<file path="config.mk">
export PLATFORM = ihp-sg13g2
export DESIGN_NAME = mem_bus_arbiter
export DESIGN_NICKNAME = d
export VERILOG_FILES = /design/src/rtl/cpu_bus_pkg.sv /design/src/rtl/rr_priority_pick.sv /design/src/rtl/mem_bus_arbiter.sv
export SDC_FILE = /design/constraint.sdc
export NUM_CORES = 1
export LEC_CHECK = 0
export ABC_AREA = 0
export BUFFER_PORTS_ARGS = -buffer_cell sg13g2_buf_1
export CAP_MARGIN = 10
export CORE_MARGIN = 22
export CORE_UTILIZATION = 50
export CTS_BUF_LIST = sg13g2_buf_8
export CTS_CLUSTER_DIAMETER = 150
export DETAILED_ROUTE_END_ITERATION = 10
export PLACE_DENSITY = 0.83
export SYNTH_ARGS = -nofsm -noshare
export SYNTH_HDL_FRONTEND = slang
export SYNTH_SLANG_ARGS = --single-unit
</file>
<file path="constraint.sdc">
create_clock -name CLK -period 4.21 [get_ports CLK]
set_clock_uncertainty 0.15 [all_clocks]
set_input_delay 0.421 -clock CLK [delete_from_list [all_inputs] [get_ports CLK]]
set_output_delay 0.421 -clock CLK [all_outputs]
set_load 0.03 [all_outputs]
</file>
<file path="src/rtl/cpu_bus_pkg.sv">
// Shared definitions for the memory bus arbiter: FSM states, parameter limits
// and a constant-foldable clog2.
package cpu_bus_pkg;

  typedef enum logic [1:0] {
    ST_IDLE   = 2'd0,
    ST_ACCESS = 2'd1,
    ST_RESP   = 2'd2
  } state_t;

  localparam int unsigned NREQ_MIN    = 2;
  localparam int unsigned NREQ_MAX    = 8;
  localparam int unsigned MEM_LAT_MIN = 1;
  localparam int unsigned MEM_LAT_MAX = 4;

  function automatic int unsigned clog2(input int unsigned v);
    int unsigned r;
    r = 0;
    while ((32'd1 << r) < v) r++;
    return r;
  endfunction

endpackage

</file>
<file path="src/rtl/rr_priority_pick.sv">
// Round-robin pick: rotate requests so the slot after ptr sits at bit 0,
// take the lowest set bit, rotate the one-hot result back.
module rr_priority_pick
  import cpu_bus_pkg::*;
#(
  parameter int unsigned NREQ = 2,
  parameter int unsigned PW   = clog2(NREQ)
) (
  input  logic [NREQ-1:0] req,
  input  logic [PW-1:0]   ptr,
  output logic [NREQ-1:0] gnt
);

  logic [PW-1:0]     start;
  logic [2*NREQ-1:0] dbl_req;
  logic [2*NREQ-1:0] dbl_pick;
  logic [NREQ-1:0]   rot;
  logic [NREQ-1:0]   pick;

  always_comb begin
    start    = (ptr == PW'(NREQ - 1)) ? '0 : ptr + 1'b1;
    dbl_req  = {req, req} >> start;
    rot      = dbl_req[NREQ-1:0];
    pick     = rot & (~rot + 1'b1);
    dbl_pick = {pick, pick} << start;
    gnt      = dbl_pick[2*NREQ-1:NREQ];
  end

endmodule

</file>
<file path="src/rtl/mem_bus_arbiter.sv">
// Serialises NREQ masters onto one single-port memory, one access at a time.
// Define MEM_ARB_FIXED_PRIO_EN for fixed lowest-index priority instead of round-robin.
module mem_bus_arbiter
  import cpu_bus_pkg::*;
#(
  parameter int unsigned NREQ    = 2,
  parameter int unsigned AW      = 16,
  parameter int unsigned DW      = 16,
  parameter int unsigned MEM_LAT = 1
) (
  input  logic              CLK,
  input  logic              RST,
  input  logic [NREQ-1:0]   req_i,
  input  logic [NREQ-1:0]   we_i,
  input  logic [NREQ*AW-1:0] addr_i,
  input  logic [NREQ*DW-1:0] wdata_i,
  output logic [NREQ-1:0]   ack_o,
  output logic [NREQ-1:0]   gnt_o,
  output logic [DW-1:0]     rdata_o,
  output logic              busy_o,
  output logic              mem_en_o,
  output logic              mem_we_o,
  output logic [AW-1:0]     mem_addr_o,
  output logic [DW-1:0]     mem_wdata_o,
  input  logic [DW-1:0]     mem_rdata_i
);

  localparam int unsigned PW = clog2(NREQ);
  localparam int unsigned CW = clog2(MEM_LAT + 1);

  if (NREQ < NREQ_MIN || NREQ > NREQ_MAX) begin : g_bad_nreq
    $error("mem_bus_arbiter: NREQ=%0d outside %0d..%0d", NREQ, NREQ_MIN, NREQ_MAX);
  end
  if (MEM_LAT < MEM_LAT_MIN || MEM_LAT > MEM_LAT_MAX) begin : g_bad_lat
    $error("mem_bus_arbiter: MEM_LAT=%0d outside %0d..%0d", MEM_LAT, MEM_LAT_MIN, MEM_LAT_MAX);
  end

  state_t          state, state_nxt;
  logic [CW-1:0]   lat_cnt, lat_cnt_nxt;
  logic [NREQ-1:0] win;
  logic [PW-1:0]   win_idx;
  logic [NREQ-1:0] ack_nxt, gnt_nxt;
  logic [DW-1:0]   rdata_nxt, mem_wdata_nxt;
  logic [AW-1:0]   mem_addr_nxt;
  logic            busy_nxt, mem_en_nxt, mem_we_nxt;

`ifdef MEM_ARB_FIXED_PRIO_EN
  assign win = req_i & (~req_i + 1'b1);
`else
  logic [PW-1:0] rr_ptr;

  rr_priority_pick #(.NREQ(NREQ), .PW(PW)) u_pick (
    .req (req_i),
    .ptr (rr_ptr),
    .gnt (win)
  );

  // Reset value NREQ-1 makes requester 0 the first to be searched.
  always_ff @(posedge CLK or posedge RST) begin
    if (RST)                            rr_ptr <= PW'(NREQ - 1);
    else if (state == ST_IDLE && |req_i) rr_ptr <= win_idx;
  end
`endif

  always_comb begin
    win_idx = '0;
    for (int unsigned i = 0; i < NREQ; i++)
      if (win[i]) win_idx = PW'(i);
  end

  always_comb begin
    state_nxt     = state;
    lat_cnt_nxt   = lat_cnt;
    ack_nxt       = '0;
    gnt_nxt       = gnt_o;
    rdata_nxt     = rdata_o;
    mem_en_nxt    = 1'b0;
    mem_we_nxt    = mem_we_o;
    mem_addr_nxt  = mem_addr_o;
    mem_wdata_nxt = mem_wdata_o;
    case (state)
      ST_IDLE: begin
        if (|req_i) begin
          state_nxt     = ST_ACCESS;
          lat_cnt_nxt   = CW'(MEM_LAT);
          gnt_nxt       = win;
          mem_en_nxt    = 1'b1;
          mem_we_nxt    = we_i[win_idx];
          mem_addr_nxt  = addr_i[32'(win_idx) * AW +: AW];
          mem_wdata_nxt = wdata_i[32'(win_idx) * DW +: DW];
        end
      end
      ST_ACCESS: begin
        // Last ACCESS cycle: memory data is sampled into rdata_o on this edge.
        if (lat_cnt == CW'(1)) begin
          state_nxt = ST_RESP;
          ack_nxt   = gnt_o;
          if (!mem_we_o) rdata_nxt = mem_rdata_i;
        end else begin
          lat_cnt_nxt = lat_cnt - 1'b1;
        end
      end
      ST_RESP: begin
        state_nxt = ST_IDLE;
        gnt_nxt   = '0;
      end
      default: begin
        state_nxt = ST_IDLE;
        gnt_nxt   = '0;
      end
    endcase
    busy_nxt = (state_nxt != ST_IDLE);
  end

  always_ff @(posedge CLK or posedge RST) begin
    if (RST) begin
      state       <= ST_IDLE;
      lat_cnt     <= '0;
      ack_o       <= '0;
      gnt_o       <= '0;
      rdata_o     <= '0;
      busy_o      <= 1'b0;
      mem_en_o    <= 1'b0;
      mem_we_o    <= 1'b0;
      mem_addr_o  <= '0;
      mem_wdata_o <= '0;
    end else begin
      state       <= state_nxt;
      lat_cnt     <= lat_cnt_nxt;
      ack_o       <= ack_nxt;
      gnt_o       <= gnt_nxt;
      rdata_o     <= rdata_nxt;
      busy_o      <= busy_nxt;
      mem_en_o    <= mem_en_nxt;
      mem_we_o    <= mem_we_nxt;
      mem_addr_o  <= mem_addr_nxt;
      mem_wdata_o <= mem_wdata_nxt;
    end
  end

endmodule
</file>
==> flow_summary_export.csv, run 1 <==
group,metric,value,unit
clock_network,post_cts_resized,0,
route,vias,2882,
clock_network,cts_made_buffers,17,
logic_synthesis,synthCells,301,
floorplan,nWellTaps,0,
grt,grtUsageTotal,8.62,%
route,drtIter0Drc,228,
run_status,violations,"fanout limit",
clock_network,cts_tree,"done",
run_status,status,"finished, violations left",
logic_synthesis,synth_largest_area_cell,"dfrbpq_1",
final_layout,fin_nets,562,
sta,setup_violations,0,
clock_network,clock_latency,220,ps
route,finalWirelength,13.7,mm
sta,max_freq,578,MHz
setup_path,crit_path_max_fanout,8,
route,routed_via_density,6.02,
clock_network,cts_buffer_depth,2,
logic_synthesis,yosys.area.top_type_share,53.5,%
setup_path,slowest_stage,"nor2b_1",
route,antenna_left,0,
logic_synthesis,yosys_warnings,1,
sta,timing.final.crit_share,41.1,%
sta,finalHoldViolCount,0,
logic_synthesis,synth.most_common_cell,"dfrbpq_1",
setup_path,cp.required,4140,ps
setup_path,cp_slowest_stage_delay,310,ps
final_layout,stdcell_count,479,
setup_path,crit_path_frequent_cell,"buf_1",
flow_run,max_cap_violations,0,
setup_path,start_kind,"primary input",
sta,fin_setup_tns,0,ps
final_layout,fin_area,0.00686,mm²
sta,fin_crit,1730,ps
floorplan,dieArea,0.0219,mm²
floorplan,io_pins,141,
setup_path,worstSetupPathType,"primary input to register",
logic_synthesis,yosysUniqueCellTypes,26,
grt,antenna_found_initial,0,
power,p_per_area,365,mW/mm²
min_path,hold_depth,2,
final_layout,drive_above_1_share,5.64,%
place,placedInstanceArea,0.00643,mm²
grt,grt_pass1_wl,20.6,mm
clock_network,postCtsSetupRepairBufs,0,
sta,drv_fanout,1,
sta,tightest_slew,301,ps
logic_synthesis,synth_seq_cells,59,
clock_network,clockRootBuffer,"buf_8",
logic_synthesis,ys_seq_area_share,53.5,%
min_path,min_path_type,"register to register",
floorplan,core-area,0.0106,mm²
route,post-route-drc-count,0,
setup_path,rr_worst_depth,6,
grt,grt_max_degree,17,
floorplan,die_h,148,µm
place,hpwlAfterDp,11.3,mm
setup_path,path_cells,"buf_1 -> nor2b_1 -> buf_1 -> buf_1 -> buf_1 -> o21ai_1 -> a22oi_1",
min_path,min_to,"mem_addr_o[15]",
sta,slew_viol_final,0,
grt,grt_pass1_vias,2856,
route,drt_pass1_iterations,4,
power,power_leakage,276,nW
clock_network,path_clk_slew,30,ps
setup_path,r2r_setup_slack,2640,ps
grt,grt_overflow_total,0,
clock_network,postCtsHoldBufs,0,
logic_synthesis,synth_area_per_cell,18.0,µm²
min_path,worstHoldStart,"mem_addr_o[15]",
place,io_buffers,140,
sta,max_slew_margin,88.0,%
setup_path,worstPathArrival,1660,ps
place,gp_congestion,0.570,
final_layout,synthToLayoutAreaGrowth,26.9,%
clock_network,cts_sinks,59,
logic_synthesis,yosys-top-cells-area,"dfrbpq_1 (53%), a221oi_1 (8.9%), a22oi_1 (6.8%)",
logic_synthesis,ys.flop_type,"dfrbpq_1",
final_layout,diodes,0,
power,ir_drop,2.98,mV
clock_network,htree_levels,4,
setup_path,r2r-start,"rr_ptr",
floorplan,initial_core_util,51.1,%
place,dp.cells,457,
setup_path,rr_endpoint,"mem_wdata_o[13]",
logic_synthesis,synth_nets,387,
setup_path,critPathCaptureType,"register",
logic_synthesis,synth_common_cells,"dfrbpq_1 (59), inv_1 (37), and2_1 (36), o21ai_1 (36), a22oi_1 (34)",
route,avgRoutedWirePerCell,28.6,µm
floorplan,rows,27,
sta,rsz0062_at_grt,"no",
floorplan,die_w,148,µm
logic_synthesis,synth_area,0.00541,mm²
area by class of cell:
class / instances / area (µm²)
Fill cell: 524 / 3720
Sequential cell: 59 / 2890
Multi-Input combinational cell: 173 / 1980
Timing Repair Buffer: 187 / 1360
Clock buffer: 17 / 401
Inverter: 38 / 209
Clock inverter: 5 / 27.2
flip-flops by register name (all words and copies together) (netlist names):
| signal | flops |
|---|---|
| rr_ptr | 1 |
| mem_wdata_o | 16 |
| lat_cnt | 1 |
| rdata_o | 16 |
| gnt_o | 2 |
| busy_o | 1 |
| state | 2 |
| mem_addr_o | 16 |
| mem_en_o | 1 |
| mem_we_o | 1 |
| ack_o | 2 |
metrics by stage:
step | util, % | worst slack (ps) | total power, mW | hold slack, ps
6_report | 64.8 | 2480 | 2.50 | 144
5_1_grt | 64.8 | 2370 | 2.62 | 157
4_1_cts | 64.8 | 2510 | 2.52 | 146
3_5_place_dp | 60.8 | 2270 | 2.06 | 138
3_3_place_gp | 60.8 | 2360 | 2.03 | 122
2_1_floorplan | - | 2400 | 1.81 | 136
cell families (layout without fill, tap and decap cells):
kind of cell           after synthesis  after routing  share of synthesized area (%)
AND/OR/NAND/NOR                     52             52                           8.90
flip-flops                          59             59                           53.5
multiplexers                        16             16                           5.57
buffers and inverters               69            247                           9.97
AO/OA/AOI/OAI                      105            105                           22.1
layer usage:
layer   vias up  track usage, %  routed length, µm
Metal4        0               0                584
Metal3      104            12.9               6070
Metal1     1471               -                  -
Metal5        -               0                  0
Metal2     1307            22.8               7050
cell usage in the layout, fill, tap and decap left out:
master    count
nand2b_1      3
nor2b_2       1
buf_1       187
nand2_1       1
and3_1        1
nand2_2       1
a22oi_1      34
nor2_1        2
or2_2         1
inv_2         1
inv_1        42
mux2_2        6
buf_8        17
a221oi_1     33
nor3_1        1
or2_1         2
nand3b_1      1
mux2_1       10
dfrbpq_1     59
o21ai_1      36
a21oi_1       2
nor2b_1       2
and2_1       36
critical path, delay by kind of cell:
family	cells	cell delay (ps)
buffers and inverters	4	720
and+or+nand+nor	1	310
AOI/OAI and AO/OA	2	200
power breakdown:
group / total (mW) / switching, mW / internal, mW
Clock: 0.450 / 0.154 / 0.296
Combinational: 0.838 / 0.555 / 0.283
Sequential: 1.22 / 0.0928 / 1.12
Total: 2.50 / 0.802 / 1.70
worst max-delay path by stage:
stage          slack, ps  startpoint         endpoint
2_1_floorplan       2400         RST         ack_o[0]
3_3_place_gp        2360    req_i[0]  mem_wdata_o[12]
3_5_place_dp        2270    req_i[0]   mem_wdata_o[9]
4_1_cts             2510    req_i[0]  mem_wdata_o[13]
5_1_grt             2370    req_i[0]   mem_wdata_o[9]
6_report            2480    req_i[0]  mem_wdata_o[13]
(Power assumes the default switching activity.)
==> run 2: changes to the inputs <==
- clock period: 4.21 -> 1.63 ns (I/O delays scaled with it)
==> flow_summary_export.csv, run 2 (same netlist as run 1, synthesis figures left out) <==
group,metric,value,unit
run_status,status,"finished, violations left",
run_status,violations,"fanout limit",
setup_path,cp_slowest_stage_delay,240,ps
route,drtIter0Drc,325,
sta,max_slew_margin,90.0,%
grt,grt_max_degree,17,
route,avgRoutedWirePerCell,30.3,µm
power,seqPwrFrac,47.5,%
setup_path,worstSetupPathType,"register to register",
floorplan,nWellTaps,0,
sta,rsz0062_at_grt,"no",
floorplan,initial_core_util,51.1,%
route,post-route-drc-count,0,
min_path,min_path_type,"primary input to register",
final_layout,fin_nets,614,
grt,grtUsageTotal,10.1,%
sta,slew_viol_final,0,
sta,drv_fanout,1,
floorplan,dieArea,0.0219,mm²
place,io_buffers,140,
clock_network,cts_buffer_depth,2,
power,switching_share,32.7,%
floorplan,die_h,148,µm
route,finalWirelength,16.1,mm
sta,fin_crit,1300,ps
sta,fin_setup_tns,0,ps
clock_network,postCtsHoldBufs,47,
clock_network,clockRootBuffer,"buf_8",
floorplan,io_pins,141,
grt,antenna_found_initial,0,
flow_run,max_cap_violations,0,
final_layout,drive_above_1_share,6.40,%
clock_network,clock_latency,220,ps
final_layout,fin_area,0.00769,mm²
route,routed_via_density,6.05,
clock_network,path_clk_slew,30,ps
clock_network,cts_made_buffers,17,
clock_network,htree_levels,4,
route,drt_pass1_iterations,4,
floorplan,rows,27,
grt,grt_pass1_wl,24.2,mm
clock_network,post_cts_resized,0,
power,power.internal,4.47,mW
final_layout,final_cell_mix,"buf_1 (184), dfrbpq_1 (59), dlygate4sd3_1 (48)",
clock_network,postCtsSetupRepairBufs,0,
setup_path,critPathCaptureType,"register",
sta,tightest_slew,251,ps
final_layout,synthToLayoutAreaGrowth,42.3,%
setup_path,path_cells,"nor2b_2 -> and3_1 -> buf_1 -> mux2_2",
sta,finalHoldViolCount,0,
setup_path,worstPathArrival,1250,ps
place,gp_congestion,0.566,
clock_network,cts_tree,"done",
setup_path,start_kind,"register",
place,hpwlAfterDp,11.3,mm
place,placedInstanceArea,0.00648,mm²
floorplan,core-area,0.0106,mm²
final_layout,top_regs,"mem_addr_o (16), mem_wdata_o (16), rdata_o (16)",
power,p_sw,2.18,mW
power,pwr-share-clk,17.9,%
grt,grt_overflow_total,0,
sta,timing.final.crit_share,79.8,%
setup_path,crit_path_max_fanout,8,
route,vias,3213,
sta,max_freq,769,MHz
setup_path,slowest_stage,"mux2_2",
power,p_per_area,864,mW/mm²
final_layout,diodes,0,
sta,setup_violations,0,
setup_path,cp.required,1580,ps
power,power_leakage,249,nW
route,antenna_left,0,
power,ir_drop,10.8,mV
grt,grt_pass1_vias,3318,
final_layout,layout_commonest_cell,"buf_1",
power,combPwrFrac,34.6,%
clock_network,cts_sinks,59,
floorplan,die_w,148,µm
run 2: cell types whose count changed in the layout (fill, tap and decap cells not counted), sizes merged:
cell	before	now
dlygate4sd3	0	48
buf	204	208
run 2: area by class of cell:
cell class,instances,area (µm²)
inverters,38,209
fillers,439,2890
multi-input cells,173,1980
clock inverters,5,27.2
flip-flops and latches,59,2890
repair buffers,239,2190
clock buffers,17,401
run 2: metal layers:
| layer | up-vias | GRT usage, % | wire, µm |
|---|---|---|---|
| Metal5 | - | 0 | 42 |
| Metal4 | 4 | 0.319 | 911 |
| Metal3 | 159 | 13.9 | 6390 |
| Metal2 | 1465 | 28.2 | 8730 |
| Metal1 | 1585 | - | - |
run 2: path summary, 6_finish.rpt:
kind	end	depth (start not counted)	slack (ps)	start
max reg2reg	rdata_o[0]	4	330	state[0]
min reg2reg	mem_wdata_o[15]	2	140	mem_wdata_o[15]
min in group asynchronous	mem_addr_o[14]	2	150	RST
max	rdata_o[0]	4	330	state[0]
max in group asynchronous	rdata_o[11]	4	720	RST
min	rdata_o[3]	2	30	mem_rdata_i[3]
run 2: stage by stage:
step           cells  hold slack [ps]  power, mW  worst slack [ps]  utilization (%)
6_report         531             34.5       6.64               329             72.7
5_1_grt          531             44.0       6.96               270             72.7
4_1_cts          530           0.0957       6.59               349             72.5
3_5_place_dp     461              137       5.32               345             61.2
3_3_place_gp     461              133       5.24               385             61.2
2_1_floorplan    301              123       4.66              74.3                -
run 2: power groups by stage:
| stage | Sequential [mW] | Combinational, mW | Clock [mW] |
|---|---|---|---|
| after floorplan | 3.71 | 0.951 | 0 |
| after global placement | 3.12 | 2.12 | 0 |
| after detailed placement | 3.14 | 2.18 | 0 |
| after CTS | 3.13 | 2.28 | 1.19 |
| after global routing | 3.20 | 2.50 | 1.26 |
| final | 3.16 | 2.30 | 1.19 |
run 2: worst max-delay path, delay by kind of cell, from the launching register on:
kind	cells	cell delay [ps]
and+or+nand+nor	2	320
muxes	1	240
DFF	1	230
buffers and inverters	1	230
==> run 3: changes to the inputs <==
- ABC_AREA: 0 -> 1
- clock period: 1.63 -> 1.4 ns (I/O delays scaled with it)
==> flow_summary_export.csv, run 3 <==
group,metric,value,unit
floorplan,nWellTaps,0,
final_layout,diodes,0,
setup_path,rr_endpoint,"rdata_o[9]",
run_status,status,"finished, violations left",
grt,grt_max_degree,17,
setup_path,r2r_setup_slack,170,ps
sta,fin_setup_tns,0,ps
power,power_leakage,259,nW
route,drt_pass1_iterations,4,
sta,timing.final.crit_share,87.6,%
run_status,violations,"fanout limit",
grt,grt_pass1_wl,21.2,mm
grt,grt_overflow_total,0,
route,antenna_left,0,
min_path,worstHoldStart,"wdata_i[12]",
setup_path,path_cells,"inv_1 -> nor2_1 -> nand3b_1 -> buf_1 -> buf_1 -> o21ai_1",
final_layout,final_util,68.2,%
route,wl_metal4,456,µm
logic_synthesis,synth_largest_area_cell,"dfrbpq_1",
logic_synthesis,ys.flop_type,"dfrbpq_1",
sta,max_slew_margin,90.4,%
clock_network,cts_tree,"done",
clock_network,clockRootBuffer,"buf_8",
route,vias,2998,
route,routed_via_density,5.06,
place,hpwlAfterDp,10.9,mm
final_layout,layout_commonest_cell,"buf_1",
min_path,hold_depth,5,
floorplan,die_h,148,µm
place,pre_cts_slack,138,ps
clock_network,cts_made_buffers,17,
setup_path,crit_path_frequent_cell,"buf_1",
floorplan,io_pins,141,
final_layout,synthToLayoutAreaGrowth,32.7,%
clock_network,htree_levels,4,
route,avgRoutedWirePerCell,23.2,µm
logic_synthesis,synth_nets,474,
sta,drv_fanout,1,
clock_network,post_cts_resized,0,
setup_path,r2r-start,"state[0]",
final_layout,final_cell_mix,"buf_1 (180), nand2_1 (117), inv_1 (94)",
logic_synthesis,ys_seq_area_share,53.0,%
sta,worst_slack,173,ps
clock_network,path_clk_slew,30,ps
setup_path,slowest_stage,"dfrbpq_1",
setup_path,cp_slowest_stage_delay,180,ps
floorplan,die_w,148,µm
logic_synthesis,synth_common_cells,"nand2_1 (117), inv_1 (90), nand3_1 (66), dfrbpq_1 (59), o21ai_1 (21)",
floorplan,dieArea,0.0220,mm²
setup_path,worstSetupPathType,"register to register",
grt,grtUsageTotal,8.78,%
logic_synthesis,yosys_warnings,1,
route,wl_metal2,7.15,mm
logic_synthesis,yosys-top-cells-area,"dfrbpq_1 (53%), nand2_1 (16%), nand3_1 (11%)",
clock_network,cts_buffer_depth,2,
route,wl_metal3,6.13,mm
clock_network,clock_latency,220,ps
route,finalWirelength,13.7,mm
grt,antenna_found_initial,0,
logic_synthesis,synth_area_per_cell,14.1,µm²
logic_synthesis,synth_area,0.00546,mm²
place,io_buffers,140,
sta,max_freq,815,MHz
sta,finalHoldViolCount,0,
final_layout,top_regs,"mem_addr_o (16), mem_wdata_o (16), rdata_o (16)",
route,post-route-drc-count,0,
setup_path,rr_worst_depth,6,
logic_synthesis,synth.most_common_cell,"nand2_1",
setup_path,cp.required,1320,ps
power,ir_drop,20.5,mV
setup_path,worstPathArrival,1150,ps
floorplan,core-area,0.0106,mm²
setup_path,cp-startpoint,"state[0]",
min_path,min_path_type,"primary input to register",
place,gp_congestion,0.576,
floorplan,rows,27,
final_layout,fin_nets,676,
grt,grt_pass1_vias,3060,
logic_synthesis,synth_seq_cells,59,
logic_synthesis,yosysUniqueCellTypes,16,
sta,rsz0062_at_grt,"no",
clock_network,postCtsSetupRepairBufs,0,
floorplan,initial_core_util,51.3,%
sta,fin_crit,1230,ps
route,drtIter0Drc,147,
power,p_per_area,1040,mW/mm²
final_layout,drive_above_1_share,5.06,%
sta,setup_violations,0,
setup_path,crit_path_max_fanout,8,
sta,tightest_slew,241,ps
logic_synthesis,yosys.area.top_type_share,53.0,%
setup_path,start_kind,"register",
sta,slew_viol_final,0,
flow_run,max_cap_violations,0,
setup_path,critPathCaptureType,"register",
logic_synthesis,synthCells,388,
clock_network,cts_sinks,59,
min_path,min_to,"mem_wdata_o[12]",
## run 3: how the worst max path moves through the flow
| stage | to | slack, ps | depth (start not counted) |
|---|---|---|---|
| after floorplan | ack_o[0] | 390 | 1 |
| after global placement | mem_addr_o[14] | 200 | 7 |
| after detailed placement | mem_wdata_o[9] | 140 | 7 |
| after CTS | rdata_o[9] | 200 | 6 |
| after global routing | rdata_o[9] | 70 | 6 |
| final | rdata_o[9] | 170 | 6 |
## run 3: cell type report
| cell class | count | area, µm² |
|---|---|---|
| clock inverter | 5 | 27.2 |
| timing repair buffer | 204 | 1670 |
| multi-input combinational | 216 | 1750 |
| fill | 520 | 3390 |
| clock buffer | 17 | 401 |
| inverter | 92 | 506 |
| sequential | 59 | 2890 |
## run 3: critical path: cells and delay by family, from the launching register on
family | cells | cell delay (ps)
AO/OA/AOI/OAI | 1 | 150
buffers and inverters | 3 | 410
flip-flops | 1 | 180
AND/OR/NAND/NOR | 2 | 190
## run 3: what timing repair did
action / CTS / global route
setup endpoints to repair: 0 / 0
hold buffers: 18 / 0
hold endpoints to repair: 18 / 0
## run 3: logic make-up after synthesis
group	share of synthesized area, %
simple gates	28.4
buf+inv	15.0
flops	53.0
compound gates	3.66
## run 3: metrics by stage
| stage | cells | hold slack (ps) | area [µm²] | total power, mW |
|---|---|---|---|---|
| 3_5_place_dp | 553 | 122 | 6520 | 6.15 |
| 4_1_cts | 593 | 1.14 | 7240 | 7.56 |
| 5_1_grt | 593 | 10.7 | 7240 | 7.92 |
| 6_report | 593 | 11.0 | 7240 | 7.52 |
| 3_3_place_gp | 553 | 125 | 6520 | 6.06 |
| 2_1_floorplan | 388 | 97.2 | 5460 | 5.45 |
## run 3: where the power goes
| part | total (mW) | internal (mW) | switching, mW |
|---|---|---|---|
| Sequential | 3.66 | 3.41 | 0.250 |
| Combinational | 2.51 | 0.765 | 1.75 |
| Clock | 1.35 | 0.890 | 0.461 |
## run 3: metal layers
layer	up-vias	track usage (%)	share of wire, %
Metal1	1618	-	-
Metal2	1301	22.3	52
Metal3	79	13.7	45
Metal4	0	0.233	3.3
Metal5	-	0	0
